The PDK used here is IHP SG13G2 with a modified .lib file: the timing, capacitance and power values were changed, while the .lef, .gds and wire RC files are unchanged. All results below are for the modified .lib, and differ from what the original PDK gives.

### src/rtl/count_sched.sv
// Round-robin scheduler that time-shares one external loadable up-counter among NREQ
// requesters, running each owner's interval from its start value up to all-ones.
module count_sched #(
  parameter int NREQ  = 4,
  parameter int WIDTH = 5
) (
  input  logic                  clk,
  input  logic                  rst_,
  input  logic [NREQ-1:0]       req,
  input  logic [NREQ*WIDTH-1:0] req_start,
  output logic [NREQ-1:0]       gnt,
  output logic [NREQ-1:0]       done,
  output logic                  busy,
  output logic [WIDTH-1:0]      cnt_data,
  output logic                  cnt_load,
  output logic                  cnt_enable,
  input  logic [WIDTH-1:0]      cnt_count
);

  // state | meaning
  // IDLE  | no owner; arbitrate among pending requests
  // LOAD  | load owner's start value into the counter
  // RUN   | counter enabled until it reaches terminal count
  // DONE  | one-cycle done pulse to the owner
  typedef enum logic [1:0] {ST_IDLE, ST_LOAD, ST_RUN, ST_DONE} state_t;

  localparam int PW = (NREQ > 1) ? $clog2(NREQ) : 1;
  localparam logic [WIDTH-1:0] TC = '1;

  state_t          state_q, state_d;
  logic [PW-1:0]   ptr_q, ptr_d;
  logic [PW-1:0]   owner_q, owner_d;
  logic [PW-1:0]   owner_nxt;
  logic [PW-1:0]   rr_cand;
  logic [PW-1:0]   rr_pick;
  logic            rr_found;
  logic [WIDTH-1:0] start_arr [NREQ];

  always_comb begin
    for (int i = 0; i < NREQ; i++) begin
      start_arr[i] = req_start[i*WIDTH +: WIDTH];
    end
  end

  // First requester at or after ptr, wrapping modulo NREQ.
  always_comb begin
    rr_pick  = ptr_q;
    rr_found = 1'b0;
    rr_cand  = '0;
    for (int k = 0; k < NREQ; k++) begin
      rr_cand = PW'((int'(ptr_q) + k) % NREQ);
      if (!rr_found && req[rr_cand]) begin
        rr_found = 1'b1;
        rr_pick  = rr_cand;
      end
    end
  end

  assign owner_nxt = (owner_q == PW'(NREQ - 1)) ? '0 : owner_q + PW'(1);

  always_comb begin
    state_d    = state_q;
    ptr_d      = ptr_q;
    owner_d    = owner_q;
    gnt        = '0;
    done       = '0;
    busy       = (state_q != ST_IDLE);
    cnt_data   = '0;
    cnt_load   = 1'b0;
    cnt_enable = 1'b0;
    if (state_q != ST_IDLE) gnt[owner_q] = 1'b1;
    case (state_q)
      ST_IDLE: begin
        if (rr_found) begin
          owner_d = rr_pick;
          state_d = ST_LOAD;
        end
      end
      ST_LOAD: begin
        cnt_load = 1'b1;
        cnt_data = start_arr[owner_q];
        state_d  = ST_RUN;
      end
      ST_RUN: begin
        // Owner withdrawing its request abandons the interval without a done pulse.
        if (!req[owner_q]) begin
          ptr_d   = owner_nxt;
          state_d = ST_IDLE;
        end else if (cnt_count == TC) begin
          state_d = ST_DONE;
        end else begin
          cnt_enable = 1'b1;
        end
      end
      ST_DONE: begin
        done[owner_q] = 1'b1;
        ptr_d         = owner_nxt;
        state_d       = ST_IDLE;
      end
      default: state_d = ST_IDLE;
    endcase
  end

  always_ff @(posedge clk) begin
    if (!rst_) begin
      state_q <= ST_IDLE;
      ptr_q   <= '0;
      owner_q <= '0;
    end else begin
      state_q <= state_d;
      ptr_q   <= ptr_d;
      owner_q <= owner_d;
    end
  end

endmodule

### config.mk
export PLATFORM = ihp-sg13g2
export DESIGN_NAME = count_sched
export DESIGN_NICKNAME = d
export VERILOG_FILES = /design/src/rtl/count_sched.sv
export SDC_FILE = /design/constraint.sdc
export NUM_CORES = 1
export LEC_CHECK = 0
export ABC_AREA = 1
export BUFFER_PORTS_ARGS = -buffer_cell sg13g2_buf_2
export CAP_MARGIN = 10
export CORE_AREA = 18 18 81 84
export CTS_BUF_LIST = sg13g2_buf_2
export DETAILED_ROUTE_END_ITERATION = 8
export DIE_AREA = 0 0 99 102
export HOLD_SLACK_MARGIN = 0.08
export LIB_FILES = /design/modified/sg13g2_stdcell_typ_1p20V_25C.lib
export PLACE_DENSITY = 0.76
export SLEW_MARGIN = 20
export SYNTH_ARGS = -nofsm -noshare
export SYNTH_HDL_FRONTEND = slang
export SYNTH_SLANG_ARGS = --single-unit
### constraint.sdc
create_clock -name clk -period 1.6 [get_ports clk]
set_input_delay 0.48 -clock clk [delete_from_list [all_inputs] [get_ports clk]]
set_output_delay 0.48 -clock clk [all_outputs]
set_load 0.05 [all_outputs]
### ihp-sg13g2_excerpts/config.mk
# Some lines of ihp-sg13g2/config.mk
# The design's config.mk overrides what is set with ?=.
export DONT_USE_CELLS += \
sg13g2_lgcp_1 \
sg13g2_sighold \
sg13g2_slgcp_1 \
sg13g2_dfrbp_2
export MIN_ROUTING_LAYER    ?= Metal2
export MAX_ROUTING_LAYER    ?= Metal5
### ihp-sg13g2_excerpts/tech.lef
# Some lines of ihp-sg13g2/lef/sg13g2_tech.lef
LAYER Metal2
  TYPE ROUTING ;
  DIRECTION VERTICAL ;
  PITCH 0.48 ;
  WIDTH 0.20 ;
END Metal2
LAYER Metal3
  TYPE ROUTING ;
  DIRECTION HORIZONTAL ;
  PITCH 0.42 ;
  WIDTH 0.20 ;
END Metal3
LAYER Metal4
  TYPE ROUTING ;
  DIRECTION VERTICAL ;
  PITCH 0.48 ;
  WIDTH 0.20 ;
END Metal4
LAYER Metal5
  TYPE ROUTING ;
  DIRECTION HORIZONTAL ;
  PITCH 0.42 ;
  WIDTH 0.20 ;
END Metal5
# Some lines of ihp-sg13g2/lef/sg13g2_stdcell.lef
SITE CoreSite
  CLASS CORE ;
  SIZE 0.48 BY 3.78 ;
END CoreSite
### ihp-sg13g2_excerpts/setRC.tcl
# Some lines of ihp-sg13g2/setRC.tcl
# Resistance in kohm and capacitance in pF, per um of wire. Final timing uses extracted values instead.
set_layer_rc -layer Metal2 -resistance 2.53519E-03 -capacitance 1.69121E-04
set_layer_rc -layer Metal3 -resistance 1.54329E-03 -capacitance 1.82832E-04
set_layer_rc -layer Metal4 -resistance 6.31424E-04 -capacitance 1.66454E-04
set_layer_rc -layer Metal5 -resistance 6.84051E-04 -capacitance 8.57431E-05
set_wire_rc -signal -resistance 2.07259E-03 -capacitance 1.73072E-04
set_wire_rc -clock -resistance 2.48603E-03 -capacitance 1.44812E-04
### ihp-sg13g2_excerpts/modified/cells.lib
/* Modified .lib (not the original IHP SG13G2 values) */
/* An excerpt, not the whole library; the values are the modified ones that the flow read. Cells:
   for some kinds of gate, the type with the most total area after synthesis of the first run. It
   also covers part of the worst setup path after layout of the first run. Some of that path's arcs
   have their delay table, with only the index points near the path's slews and loads. Where several
   tables fit an arc's edges, the slowest sets its delay; tables that set no delay on this path are
   left out. The other tables are samples, cut to their first index points. Everything else is left
   out. */
/* /design/modified/sg13g2_stdcell_typ_1p20V_25C.lib (modified) */
library (sg13g2_stdcell_typ_1p20V_25C) {
  delay_model : table_lookup;
  capacitive_load_unit (1,pf);
  leakage_power_unit : "1pW";
  time_unit : "1ns";
  voltage_unit : "1V";
  nom_voltage : 1.2;
  power_lut_template (POWER_7x7ds1) {
    variable_1 : input_transition_time;
    variable_2 : total_output_net_capacitance;
  }
  lu_table_template (TIMING_DELAY_7x7ds1) {
    variable_1 : input_net_transition;
    variable_2 : total_output_net_capacitance;
  }
  power_lut_template (passive_POWER_7x1ds1) {
    variable_1 : input_transition_time;
  }
  cell (sg13g2_a221oi_1) {
    area : 14.5152;
    cell_leakage_power : 170.484;
    pin (Y) {
      direction : "output";
      function : "!((A1*A2)+(B1*B2)+C1)";
      timing () {
        related_pin : "C1";
        timing_sense : negative_unate;
        timing_type : combinational;
        when : "(!A1 * !A2 * B1 * !B2)";
        cell_rise (TIMING_DELAY_7x7ds1) {
          index_1 ("0.0186, 0.0966");
          index_2 ("0.001, 0.0234");
          values ( \
            "0.0936865, 0.350943", \
            "0.137419, 0.400677" \
          );
        }
      }
    }
    pin (A1) {
      direction : "input";
      capacitance : 0.00275889;
      rise_capacitance : 0.00273536;
      fall_capacitance : 0.00278242;
    }
    pin (A2) {
      direction : "input";
      capacitance : 0.0027923;
      rise_capacitance : 0.00283721;
      fall_capacitance : 0.0027474;
    }
    pin (B1) {
      direction : "input";
      capacitance : 0.00271981;
      rise_capacitance : 0.00271208;
      fall_capacitance : 0.00272755;
    }
    pin (B2) {
      direction : "input";
      capacitance : 0.00280915;
      rise_capacitance : 0.00286928;
      fall_capacitance : 0.00274902;
    }
    pin (C1) {
      direction : "input";
      capacitance : 0.00265599;
      rise_capacitance : 0.00272803;
      fall_capacitance : 0.00258394;
    }
  }
  cell (sg13g2_buf_16) {
    area : 45.36;
    cell_leakage_power : 1385.39;
    pin (X) {
      direction : "output";
      function : "A";
    }
    pin (A) {
      direction : "input";
      capacitance : 0.0199484;
      rise_capacitance : 0.0202829;
      fall_capacitance : 0.0196139;
    }
  }
  cell (sg13g2_buf_2) {
    area : 9.072;
    pin (X) {
      direction : "output";
      function : "A";
      timing () {
        related_pin : "A";
        timing_sense : positive_unate;
        timing_type : combinational;
        cell_fall (TIMING_DELAY_7x7ds1) {
          index_1 ("0.0186, 0.0966");
          index_2 ("0.001, 0.0468, 0.078");
          values ( \
            "0.052501, 0.105408, 0.135627", \
            "0.0837027, 0.137728, 0.16802" \
          );
        }
      }
    }
    pin (A) {
      direction : "input";
      capacitance : 0.00306453;
      rise_capacitance : 0.00311571;
      fall_capacitance : 0.00301336;
    }
  }
  cell (sg13g2_dfrbpq_1) {
    area : 48.9888;
    cell_leakage_power : 393.097;
    pin (Q) {
      direction : "output";
      function : "IQ";
      timing () {
        related_pin : "CLK";
        timing_sense : non_unate;
        timing_type : rising_edge;
        cell_rise (TIMING_DELAY_7x7ds1) {
          index_1 ("0.0186, 0.0966");
          index_2 ("0.001, 0.0234, 0.039");
          values ( \
            "0.14537, 0.206047, 0.246331", \
            "0.180311, 0.241523, 0.281915" \
          );
        }
      }
    }
    pin (CLK) {
      direction : "input";
      capacitance : 0.00387755;
      rise_capacitance : 0.00415709;
      fall_capacitance : 0.00355142;
      internal_power () {
        rise_power (passive_POWER_7x1ds1) {
          index_1 ("0.0186, 0.0966, 0.174");
          values ( \
            "0.0079537, 0.00767556, 0.00769457" \
          );
        }
      }
    }
    pin (D) {
      direction : "input";
      capacitance : 0.00198747;
      rise_capacitance : 0.00197334;
      fall_capacitance : 0.00200161;
    }
    pin (RESET_B) {
      direction : "input";
      capacitance : 0.00712132;
      rise_capacitance : 0.00713523;
      fall_capacitance : 0.00710973;
    }
    ff (IQ,IQN) {
      clear : "RESET_B'";
      clocked_on : "CLK";
      next_state : "D";
    }
  }
  cell (sg13g2_inv_1) {
    area : 5.4432;
    cell_leakage_power : 39.062;
    pin (Y) {
      direction : "output";
      function : "!(A)";
      timing () {
        related_pin : "A";
        timing_sense : negative_unate;
        timing_type : combinational;
        cell_rise (TIMING_DELAY_7x7ds1) {
          index_1 ("0.0186, 0.0966, 0.174");
          index_2 ("0.001, 0.0234");
          values ( \
            "0.0224155, 0.0925376", \
            "0.0434184, 0.138843", \
            "0.0539106, 0.175523" \
          );
        }
      }
      internal_power () {
        related_pin : "A";
        rise_power (POWER_7x7ds1) {
          index_1 ("0.0186, 0.0966");
          index_2 ("0.001, 0.0234, 0.039");
          values ( \
            "0.000865471, 0.00111294, 0.00110954", \
            "0.000865214, 0.000975184, 0.00101888" \
          );
        }
      }
    }
    pin (A) {
      direction : "input";
      capacitance : 0.00335492;
      rise_capacitance : 0.00341546;
      fall_capacitance : 0.00329438;
    }
  }
  cell (sg13g2_nand2_1) {
    area : 7.2576;
    cell_leakage_power : 65.8089;
    pin (Y) {
      direction : "output";
      function : "!(A*B)";
      timing () {
        related_pin : "A";
        timing_sense : negative_unate;
        timing_type : combinational;
        cell_rise (TIMING_DELAY_7x7ds1) {
          index_1 ("0.0186, 0.0966, 0.174");
          index_2 ("0.001, 0.0234, 0.039");
          values ( \
            "0.0209006, 0.0799115, 0.119688", \
            "0.0402092, 0.119152, 0.160348", \
            "0.049845, 0.150243, 0.196359" \
          );
        }
      }
      internal_power () {
        related_pin : "B";
        rise_power (POWER_7x7ds1) {
          index_1 ("0.0186, 0.0966, 0.174");
          index_2 ("0.001, 0.0234, 0.039");
          values ( \
            "0.00105498, 0.00113478, 0.00112143", \
            "0.000972477, 0.00106115, 0.00106396", \
            "0.0010354, 0.0010278, 0.00104787" \
          );
        }
      }
    }
    pin (A) {
      direction : "input";
      capacitance : 0.00395372;
      rise_capacitance : 0.00401087;
      fall_capacitance : 0.00389658;
    }
    pin (B) {
      direction : "input";
      capacitance : 0.00408002;
      rise_capacitance : 0.00424156;
      fall_capacitance : 0.00391847;
    }
  }
  cell (sg13g2_nor2_1) {
    area : 7.2576;
    cell_leakage_power : 75.4604;
    pin (Y) {
      direction : "output";
      function : "!(A+B)";
    }
    pin (A) {
      direction : "input";
      capacitance : 0.00288865;
      rise_capacitance : 0.00286157;
      fall_capacitance : 0.00291572;
    }
    pin (B) {
      direction : "input";
      capacitance : 0.00277311;
      rise_capacitance : 0.00284313;
      fall_capacitance : 0.00270307;
    }
  }
  cell (sg13g2_nor2_2) {
    area : 10.8864;
    pin (Y) {
      direction : "output";
      function : "!(A+B)";
      timing () {
        related_pin : "B";
        timing_sense : negative_unate;
        timing_type : combinational;
        cell_fall (TIMING_DELAY_7x7ds1) {
          index_1 ("0.0966, 0.174, 0.3294, 0.6408");
          index_2 ("0.001, 0.0234, 0.039");
          values ( \
            "0.0525413, 0.118388, 0.148838", \
            "0.0660712, 0.153495, 0.192445", \
            "0.0823861, 0.204481, 0.256421", \
            "0.103046, 0.275467, 0.349939" \
          );
        }
      }
    }
    pin (A) {
      direction : "input";
      capacitance : 0.00551315;
      rise_capacitance : 0.00546972;
      fall_capacitance : 0.00555659;
    }
    pin (B) {
      direction : "input";
      capacitance : 0.0053241;
      rise_capacitance : 0.00546356;
      fall_capacitance : 0.00518463;
    }
  }
  cell (sg13g2_o21ai_1) {
    area : 9.072;
    cell_leakage_power : 96.2464;
    pin (Y) {
      direction : "output";
      function : "!((A1+A2)*B1)";
      timing () {
        related_pin : "A1";
        timing_sense : negative_unate;
        timing_type : combinational;
        cell_fall (TIMING_DELAY_7x7ds1) {
          index_1 ("0.0186, 0.0966");
          index_2 ("0.001, 0.0234");
          values ( \
            "0.0699775, 0.21349", \
            "0.11055, 0.266598" \
          );
        }
      }
    }
    pin (A1) {
      direction : "input";
      capacitance : 0.00330412;
      rise_capacitance : 0.0033949;
      fall_capacitance : 0.00321334;
    }
    pin (A2) {
      direction : "input";
      capacitance : 0.00327379;
      rise_capacitance : 0.00345699;
      fall_capacitance : 0.00309059;
    }
    pin (B1) {
      direction : "input";
      capacitance : 0.00314544;
      rise_capacitance : 0.00323363;
      fall_capacitance : 0.00305725;
    }
  }
  cell (sg13g2_tiehi) {
    area : 7.2576;
    cell_leakage_power : 40.0656;
    pin (L_HI) {
      direction : "output";
      function : "1";
    }
  }
  cell (sg13g2_xnor2_1) {
    area : 14.5152;
    cell_leakage_power : 165.552;
    pin (Y) {
      direction : "output";
      function : "!(A^B)";
      timing () {
        related_pin : "A";
        timing_sense : non_unate;
        timing_type : combinational;
        cell_rise (TIMING_DELAY_7x7ds1) {
          index_1 ("0.0186, 0.0966, 0.174");
          index_2 ("0.001, 0.0234, 0.039");
          values ( \
            "0.0478686, 0.164045, 0.243185", \
            "0.0721053, 0.192353, 0.271814", \
            "0.0871615, 0.216803, 0.29695" \
          );
        }
      }
    }
    pin (A) {
      direction : "input";
      capacitance : 0.00787051;
      rise_capacitance : 0.00791697;
      fall_capacitance : 0.00782404;
    }
    pin (B) {
      direction : "input";
      capacitance : 0.00712363;
      rise_capacitance : 0.00715345;
      fall_capacitance : 0.00709381;
    }
  }
}
The following results are with the modified .lib, not the original.
Yosys cells after proc, flatten, opt, wreduce, memory -nomap -nowiden. Cells that the tools add are included.

Add/subtract/negate cells: 4. Order comparisons: 7. Equal/unequal tests: 8. Muxes and demuxes: 36. Bitwise gates (word level): 1. Reductions and logical operators: 13.

Operators with widths (number): 2-to-1 mux 2 bit (8); less-than comparator 2 x 3 -> 1 bit (second input constant) (5); 2-to-1 mux 5 bit (3); 2-to-1 mux 1 bit (14); binary-select mux 1 bit (select 2 bit) (5); binary-select mux 5 bit (select 2 bit) (1); 2-to-1 mux 4 bit (2); one-hot mux 2 bit (4 select lines) (1); == test 2 bit (second input constant) (3); AND reduction 2 bit (3); == test 5 bit (second input constant) (1); adder 2 x 1 -> 2 bit (second input constant) (2); adder 2 bit (second input constant) (2); logical AND 1 bit (4); inequality test 2 bit (second input constant) (2); one-hot mux 2 bit (2 select lines) (1); nonzero test 2 bit (2); >= comparator 3 bit (second input constant) (1); zero test 1 bit (3); inequality test 3 bit (second input constant) (1); NOT 2 -> 3 bit (1); demux 1 bit (select 2 bit) (1); == test 2 x 1 -> 1 bit (second input constant) (1); >= comparator 2 x 1 -> 1 bit (second input constant) (1); zero test 2 bit (1).

Register bits: 6. Bits of input ports: 31. Logic and storage cells: 72.

Depth between registers and ports, before layout. Gate-level depths: netlist of the first run.

Depth after elaboration: 14. Depth in mapped cells: 13.

Worst setup path before layout of the first run. No wires, ideal clock.

Path type: flip-flop to output port. From: reg state_q[1]. To: out cnt_data[0]. Data arrival time: 1.484 ns. Data required time: 1.120 ns. Setup slack: -0.364 ns. Cell stages (with the launch flop): 4. Cells stage by stage: dfrbpq_1 nor2_1 inv_1 nor2_1.

Cells in the longest elaborated chain, start to end: 2.

RTL lines: start: declaration (line 30) `state_t state_q, state_d;`; start signal: assignment (line 110) `state_q <= state_d;`; == test 2 x 1 -> 1 bit (line 72) `case (state_q)`; 2-to-1 mux 5 bit (line 72); end: declaration (line 14) `output logic [WIDTH-1:0] cnt_data,`.

No other way between the ends.

Worst setup path after layout of the first run.
From: in req_start[7]. To: out cnt_data[2].

Cells in the longest elaborated chain, start to end: 4.

RTL lines: start: declaration (line 10) `input logic [NREQ*WIDTH-1:0] req_start,`; binary-select mux 5 bit (select 2 bit) (line 81) `cnt_data = start_arr[owner_q];`; 2-to-1 mux 5 bit (implied by the code) (2 in series) (line 81); 2-to-1 mux 5 bit (line 72).

No other way between the ends. The select of a mux whose other input is x is not followed.

The excerpt's cells in the synthesized netlist of the first run.
Instances and area: nand2_1 (number 59, area of all instances 428.2 um^2); dfrbpq_1 (number 6, area of all instances 293.9 um^2); inv_1 (number 24, area of all instances 130.6 um^2); nor2_1 (number 12, area of all instances 87.1 um^2); a221oi_1 (number 5, area of all instances 72.6 um^2); buf_16 (number 1, area of all instances 45.4 um^2); o21ai_1 (number 5, area of all instances 45.4 um^2); nor2_2 (number 2, area of all instances 21.8 um^2); xnor2_1 (number 1, area of all instances 14.5 um^2); tiehi (number 1, area of all instances 7.3 um^2); other types (10) (number 38, area of all instances 377.4 um^2); total (number 154, area of all instances 1524.1 um^2).

Worst setup path after layout of the first run, arc by arc. Loads are pin plus wire capacitance. Wire resistance can move a delay away from a plain table lookup.

Path type: input port to output port. Input arrival: 0.4800 ns.

Arc by arc: buf_2 (pins A -> X, edges fall -> fall, input wire delay 0.0000 ns, input slew 0.0001 ns, output load 0.0045 pF, cell delay 0.0491 ns, arrival at the output 0.5291 ns); inv_1 (pins A -> Y, edges fall -> rise, input wire delay 0.0000 ns, input slew 0.0171 ns, output load 0.0036 pF, cell delay 0.0301 ns, arrival at the output 0.5593 ns); o21ai_1 (pins A1 -> Y, edges rise -> fall, input wire delay 0.0000 ns, input slew 0.0238 ns, output load 0.0051 pF, cell delay 0.0992 ns, arrival at the output 0.6586 ns); a221oi_1 (pins C1 -> Y, edges fall -> rise, input wire delay 0.0000 ns, input slew 0.0737 ns, output load 0.0090 pF, cell delay 0.2178 ns, arrival at the output 0.8764 ns); nor2_2 (pins B -> Y, edges rise -> fall, input wire delay 0.0001 ns, input slew 0.2699 ns, output load 0.0036 pF, cell delay 0.0886 ns, arrival at the output 0.9651 ns); buf_2 (pins A -> X, edges fall -> fall, input wire delay 0.0000 ns, input slew 0.0689 ns, output load 0.0538 pF, cell delay 0.1325 ns, arrival at the output 1.0976 ns).

Data arrival time: 1.0984 ns. Data required time: 1.1200 ns. Setup slack: 0.0216 ns.

The following results are with the modified .lib, not the original.
==> summary.md, run 1 <==
| Metric | Value |
|---|---|
| Clock Tree Buf Depth | 2 |
| WHS | 437.6 ps |
| Wire length per cell | 17.71 um |
| Headroom to the max-slew limit | 89.24% |
| Post-synthesis cell count | 154 |
| FMAX | 0.6336 GHz |
| Endpoints failing setup | 0 |
| Multi-input logic area | 1034 um2 |
| Placer Congestion | 0.5927 |
| DR vias | 1087 |
| Post-route ant nets | 0 |
| DP HPWL | 3.231 mm |
| Gr ovfl total | 0 |
| Die area | 10100 um2 |
| Sequential cell area | 297.6 um2 |
| Static Leak | 91.65 nW |
| Design internal power | 0.4125 mW |
| Net count, final | 254 |
| IO Port Bufs | 46 |
| Crit end category | primary output |
| Num CTS Buffers | 3 |
| Synth cell types | 20 |
| Clk root buf | buf_2 |
| Final Max Slew Viols | 0 |
| Vias per inst | 4.919 |
| Hold_buf cts | 0 |
| Count leader, synth | nand2_1 |
| Number of diodes | 0 |
| Total wire length | 3.915 mm |
| Core area | 4010 um2 |
| Crit Path Category | input pin to primary output |
| Setup Skew | 0.8666 ps |
| Share of layout cells above drive strength 1 | 33.03% |
| Residual DRC count | 0 |
| Clk Latency, worst-skew pair | 130 ps |
| Synth cell count leaders | nand2_1, inv_1, nand3_1 |
| Seq/Total Area, Yosys | 19.29% |
| Top_reg_cell synth | dfrbpq_1 |
| RSZ-0062 raised after global routing | yes |
| 1st-pass router iterations | 4 |
| Worst Setup Slack, final | 21.64 ps |
| Die X-Extent | 99 um |
| Clk pwr share | 6.0% |
| Status | finished clean |
| Final min period | 1578 ps |
| Arrival time worst endpoint | 1100 ps |
| Max-fanout violation count | 0 |
| Post-synth design cell area | 1524 um2 |
| Seq pwr share | 22.6% |
| Initial core utilization | 38.01% |
| Worst slew pin tran | 269.9 ps |
| Largest net degree at the start of global routing | 9 |
| Clock-pin slew on the worst setup and hold paths | 40 ps |
| Worst hold path type | register to register |
| Power per Cell Area | 519.8 nW/um2 |
| CTS HTree Levels | 1 |
| #FFs+latches synth | 6 |
| Top cells by area, synth | nand2_1, dfrbpq_1, inv_1 |
| Switch share | 62.55% |
| Total track usage | 5.632% |
| CP Max Fanout | 1 |
| Final period utilization | 98.65% |
| Mean area per synthesized cell | 9.897 um2 |
| Max VDD drop | 7.035 mV |
| Critical Path Start Type | input pin |
| I/O pins | 47 |
| P&R area growth vs syn | 39.05% |
| Initial antenna violation count | 0 |
| Comb pwr share | 71.4% |
| Tap cell count | 0 |
| DRT iter0 DRCs | 43 |
| FP Rows | 17 |
| Post-synth top area share | 28.10% |
| First-pass GRT wire length | 6.422 mm |
| Leading area contributor after synthesis | nand2_1 |
| Switching power | 0.6890 mW |
| Req. time, crit path | 1120 ps |
| Hold Vio Cnt, Final | 0 |
| Die Y | 102 um |
| Post-Place Setup Slack | 38.83 ps |
| CTS tree | built |
| Fillcell total | 272 |
| Total clock sinks | 6 |
| Vias in the first global route | 1075 |
| Yosys Warn Count | 1 |
| Max cap viols | 0 |
==> layout make-up <==
type | count | area share, %
multi-input cells | 118 | 48.80
repair buffers | 61 | 26.37
flip-flops and latches | 6 | 14.04
inverters | 27 | 7.449
tie cells | 6 | 2.055
clock buffers | 3 | 1.284
==> sequential cells by signal, indices dropped and copies added, names as in the netlist <==
| name | count |
|---|---|
| owner_q | 2 |
| ptr_q | 2 |
| state_q | 2 |
==> routing by layer <==
metal   vias to the layer above  wire [um]  track usage, %
Metal1                      619          -               -
Metal2                      454       2100           13.63
Metal3                       14       1713           9.290
Metal4                        0        102               0
Metal5                        -          0               0
==> logic make-up after synthesis <==
logic type	Yosys count	share of synthesized area (%)
flops	6	19.29
buf+inv	29	14.52
simple gates	105	55.48
xor+xnor	2	1.905
compound gates	11	8.333
other cells	1	0.4762
==> what timing repair did <==
item,4_1_cts,5_1_grt
setup buffers,0,7
gates resized for setup,3,10
pin swaps,0,6
endpoints found under the hold margin,0,0
endpoints found under the setup margin,6,6
gates cloned,0,0
==> stage by stage <==
step | instance area (um2) | power [mW] | TNS (ps) | utilization, % | cells
6_report | 2119 | 1.102 | 0 | 52.85 | 221
5_1_grt | 2119 | 1.213 | -54.92 | 52.85 | 221
4_1_cts | 2023 | 1.056 | 0 | 50.45 | 214
3_5_place_dp | 1989 | 0.9808 | 0 | 49.59 | 211
3_3_place_gp | 1989 | 0.9764 | 0 | 49.59 | 211
2_1_floorplan | 1582 | 0.8121 | 0 | - | 159
==> path summary, 6_finish.rpt <==
| kind | endpoint | slack (ps) | depth (start not counted) | startpoint |
|---|---|---|---|---|
| max | cnt_data[2] | 20 | 6 | req_start[7] |
| min | ptr_q[0] | 440 | 2 | state_q[1] |
| max reg2reg | owner_q[1] | 290 | 11 | ptr_q[0] |
| min reg2reg | ptr_q[0] | 440 | 2 | state_q[1] |
==> worst max-delay path, stage by stage <==
cell      delay [ps]
buf_2             50
inv_1             30
o21ai_1          100
a221oi_1         220
nor2_2            90
buf_2            130
==> power groups by stage <==
stage | Combinational [mW] | Sequential [mW] | Clock [mW]
global route | 0.878 | 0.256 | 0.0789
finish | 0.786 | 0.249 | 0.0661
global placement | 0.729 | 0.248 | 0
floorplan | 0.583 | 0.230 | 0
CTS | 0.738 | 0.249 | 0.0693
detailed placement | 0.733 | 0.248 | 0
==> cells in the final DEF (no fill, tap or decap) <==
| cell | n |
|---|---|
| nand4_1 | 7 |
| buf_1 | 13 |
| a21oi_1 | 1 |
| dfrbpq_1 | 4 |
| dfrbpq_2 | 2 |
| nor3_1 | 1 |
| a221oi_1 | 5 |
| nor2_1 | 6 |
| nor2_2 | 8 |
| nand2_1 | 56 |
| buf_2 | 49 |
| xnor2_1 | 1 |
| buf_8 | 2 |
| nand3_1 | 14 |
| nor2b_1 | 1 |
| inv_1 | 21 |
| o21ai_1 | 5 |
| nand2b_1 | 6 |
| inv_2 | 6 |
| xor2_1 | 1 |
| tiehi | 6 |
| nand2_2 | 6 |
(Power assumes the default switching activity.)
==> run 2: changes to the inputs <==
CORE_AREA = unset   (was 18 18 81 84)
CORE_UTILIZATION = 30   (was unset)
DIE_AREA = unset   (was 0 0 99 102)
PLACE_DENSITY = 0.63   (was 0.76)
The following results are with the modified .lib, not the original.
==> summary.md, run 2 (same netlist as run 1, synthesis figures left out) <==
| Metric | Value |
|---|---|
| Static Leak | 123.8 nW |
| DR vias | 1023 |
| Die area | 11290 um2 |
| Max cap viols | 0 |
| First-pass GRT wire length | 6.256 mm |
| Core area | 4801 um2 |
| FMAX | 0.6522 GHz |
| Post-Place Setup Slack | 40.66 ps |
| Number of diodes | 0 |
| Largest regs | owner_q (2), ptr_q (2), state_q (2) |
| Setup_tns | 0 ps |
| Share of layout cells above drive strength 1 | 33.94% |
| Total track usage | 5.017% |
| Pwr Total | 1.108 mW |
| Die X-Extent | 106.3 um |
| Total wire length | 3.969 mm |
| Die Y | 106.3 um |
| Clk root buf | buf_2 |
| Power per Cell Area | 517.3 nW/um2 |
| Commonest non-fill, non-tap cell in the layout | nand2_1 |
| Wire length per cell | 18.21 um |
| Arrival time worst endpoint | 1050 ps |
| Placer Congestion | 0.5898 |
| IO Port Bufs | 46 |
| Largest net degree at the start of global routing | 9 |
| Post-route ant nets | 0 |
| DRT iter0 DRCs | 37 |
| Initial core utilization | 31.75% |
| Final Max Slew Viols | 0 |
| Crit Path Category | input pin to primary output |
| Multi-input logic area | 1040 um2 |
| Status | finished clean |
| Residual DRC count | 0 |
| Worst Setup Slack, final | 66.82 ps |
| FP Rows | 18 |
| Net count, final | 251 |
| Setup Skew | 1.165 ps |
| 1st-pass router iterations | 4 |
| CP Max Fanout | 1 |
| Hold Vio Cnt, Final | 0 |
| Critical Path Start Type | input pin |
| I/O pins | 47 |
| Worst slew pin tran | 242.8 ps |
| Gr ovfl total | 0 |
| Max-fanout violation count | 0 |
| R2R setup slack | 280 ps |
| Final min period | 1533 ps |
| Clock-pin slew on the worst setup and hold paths | 40 ps |
| Req. time, crit path | 1120 ps |
| Tap cell count | 0 |
| CTS HTree Levels | 1 |
| Hold_buf cts | 0 |
| Endpoints failing setup | 0 |
| Clk Latency, worst-skew pair | 120 ps |
| Headroom to the max-slew limit | 90.32% |
| Vias in the first global route | 1074 |
| Worst hold path type | register to register |
| Max VDD drop | 10.20 mV |
| Final period utilization | 95.82% |
| Num CTS Buffers | 3 |
| Initial antenna violation count | 0 |
| Clock Tree Buf Depth | 2 |
| Fillcell total | 348 |
| P&R area growth vs syn | 40.48% |
| Crit end category | primary output |
| WHS | 430.4 ps |
| DP HPWL | 3.336 mm |
| CTS tree | built |
| Sequential cell area | 297.6 um2 |
| Most frequent cells in the layout | nand2_1, buf_2, inv_1, nand3_1, buf_1 |
| Vias per inst | 4.693 |
| Total clock sinks | 6 |
## run 2: changes by cell type in the layout (fill, tap and decap cells not counted), sizes merged
cell / change
buf: -3
## run 2: timing repair
item                                    in CTS  in global routing
cloned                                       0                  0
setup buffers                                3                  4
pin swaps                                    1                  4
endpoints found under the setup margin       6                  6
gates resized for setup                      3                 14
## run 2: final cells by class
class | count | share of cell area [%]
timing repair buffer | 58 | 26.69
tie | 6 | 2.034
clock buffer | 3 | 1.271
sequential | 6 | 13.90
inverter | 27 | 7.542
multi-input combinational | 118 | 48.56
## run 2: final timing paths
kind / start / end / cells after the start
setup / recovery: req_start[7] / cnt_data[2] / 6
hold / removal: state_q[1] / ptr_q[0] / 2
setup reg to reg: ptr_q[0] / owner_q[1] / 11
hold reg to reg: state_q[1] / ptr_q[0] / 2
## run 2: through the flow
stage,instance area [um2],util [%],instances
3_3_place_gp,1967,40.97,208
6_report,2141,44.60,218
2_1_floorplan,1582,-,159
4_1_cts,2025,42.18,214
5_1_grt,2141,44.60,218
3_5_place_dp,1967,40.97,208
## run 2: worst max-delay path, stage by stage
cell and delay, ps:
buf_2 50, inv_1 30, o21ai_1 100, a221oi_1 180, nor2_2 80, buf_2 130
## run 2: where the power goes
part	total, mW	switching, mW	internal [mW]
Clock	0.0649	0.0371	0.0277
Combinational	0.793	0.597	0.196
Sequential	0.249	0.0536	0.196
## run 2: per-layer routing
metal | track usage [%] | wire length, um
Metal2 | 11.86 | 2157
Metal5 | 0 | 0
Metal4 | 0 | 10
Metal3 | 8.572 | 1801
==> run 3: changes to the inputs <==
MAX_ROUTING_LAYER = Metal4   (was unset)
clock period = 1.5 ns   (was 1.6 ns; I/O delays follow)
The following results are with the modified .lib, not the original.
==> summary.md, run 3 (same netlist as run 1, synthesis figures left out) <==
| Metric | Value |
|---|---|
| FP Rows | 18 |
| Total track usage | 7.374% |
| Slowest cell on the critical path | a221oi_1 |
| Power per Cell Area | 542.9 nW/um2 |
| Worst R2R Start | ptr_q[0] |
| Worst slew pin tran | 232.1 ps |
| Hold Vio Cnt, Final | 0 |
| Status | finished, violations left |
| Share of layout cells above drive strength 1 | 33.62% |
| Reg-to-Reg End | owner_q[0] |
| Post-Place Setup Slack | -2.058 ps |
| Final period utilization | 100.1% |
| Number of diodes | 0 |
| Req. time, crit path | 1050 ps |
| IO Port Bufs | 46 |
| Most frequent cells in the layout | nand2_1, buf_2, buf_1, inv_1, nand3_1 |
| Core area | 4801 um2 |
| Clk Latency, worst-skew pair | 120 ps |
| Hold_sp | state_q[1] |
| Headroom to the max-slew limit | 90.74% |
| Worst Setup Slack, final | -2.159 ps |
| Clk root buf | buf_2 |
| Total clock sinks | 6 |
| Initial core utilization | 31.75% |
| Max-fanout violation count | 0 |
| Worst-path cell chain | buf_2 -> inv_1 -> o21ai_1 -> a221oi_1 -> nor2_2 -> buf_8 |
| Clock-pin slew on the worst setup and hold paths | 40 ps |
| CP peak stage delay | 180 ps |
| Net count, final | 265 |
| Worst Hold Depth | 2 |
| DRT iter0 DRCs | 49 |
| R2R setup slack | 250 ps |
| Final Max Slew Viols | 0 |
| Clock Tree Buf Depth | 2 |
| First-pass GRT wire length | 6.696 mm |
| Worst hold path type | register to register |
| Hold Crit Endpoint | ptr_q[0] |
| Critical Path Start Type | input pin |
| DP HPWL | 3.463 mm |
| Post-route ant nets | 0 |
| Final min period | 1502 ps |
| Total wire length | 4.100 mm |
| Gr ovfl total | 0 |
| Placer Congestion | 0.7481 |
| I/O pins | 47 |
| Largest regs | owner_q (2), ptr_q (2), state_q (2) |
| 1st-pass router iterations | 4 |
| WHS | 444.6 ps |
| Initial antenna violation count | 0 |
| Tap cell count | 0 |
| Die X-Extent | 106.3 um |
| CTS HTree Levels | 1 |
| Die area | 11290 um2 |
| Setup_tns | -2.159 ps |
| Crit end category | primary output |
| Worst r2r path cells | 10 |
| Static Leak | 122.0 nW |
| Final Cell Area | 2273 um2 |
| Wire length per cell | 17.67 um |
| P&R area growth vs syn | 49.17% |
| DP Area | 2054 um2 |
| Crit Path Category | input pin to primary output |
| Die Y | 106.3 um |
| Num CTS Buffers | 3 |
| Residual DRC count | 0 |
| Vias in the first global route | 1129 |
| Commonest non-fill, non-tap cell in the layout | nand2_1 |
| DR vias | 1119 |
| Max cap viols | 0 |
| Failing checks | negative setup slack |
| Vias per inst | 4.823 |
| CP Max Fanout | 1 |
| Hold_buf cts | 0 |
| FMAX | 0.6657 GHz |
| Setup Skew | 1.819 ps |
| Largest net degree at the start of global routing | 9 |
| Max VDD drop | 6.707 mV |
| RSZ-0062 raised after global routing | yes |
| Endpoints failing setup | 1 |
| Arrival time worst endpoint | 1050 ps |
| CTS tree | built |
[run 3: worst max path at each step]
stage	endpoint	startpoint
floorplan	done[0]	state_q[1]
global placement	cnt_data[0]	req_start[5]
finish	cnt_data[1]	req_start[6]
CTS	cnt_data[3]	owner_q[0]
detailed placement	cnt_data[0]	req_start[5]
global route	cnt_data[0]	owner_q[1]
[run 3: metrics by stage]
stage                     std cells  total power [mW]  util (%)
after detailed placement        219             1.065     42.78
after CTS                       224             1.163     44.29
after floorplan                 159            0.8691         -
after global routing            232             1.354     47.35
after global placement          219             1.062     42.78
final                           232             1.234     47.35
[run 3: final cells by class]
cell class	instances	area, um2
Clock buffer	3	27.22
Fill cell	327	2527
Inverter	27	170.6
Timing Repair Buffer	72	694.9
Multi-Input combinational cell	118	1040
Sequential cell	6	297.6
Tie cell	6	43.55
[run 3: layer usage]
layer / GRT usage, % / up-vias / routed length, um
Metal5: - / - / 0
Metal4: 0 / 0 / 13
Metal3: 8.704 / 4 / 1897
Metal2: 12.99 / 476 / 2189
Metal1: - / 639 / -
[run 3: critical path, delay by kind of cell]
kind	cells	cell delay, ps
AO/OA/AOI/OAI	2	280
buffers and inverters	3	190
AND/OR/NAND/NOR	1	130
[run 3: report_power, final]
part / internal (mW) / switching [mW]
sequential: 0.209 / 0.0596
clock: 0.0296 / 0.0405
combinational: 0.240 / 0.656
total: 0.478 / 0.756
[run 3: what timing repair did]
| action | in CTS | in global routing |
|---|---|---|
| setup buffers | 2 | 9 |
| pin swaps | 4 | 10 |
| gates resized for setup | 8 | 16 |
| setup endpoints to repair | 6 | 6 |
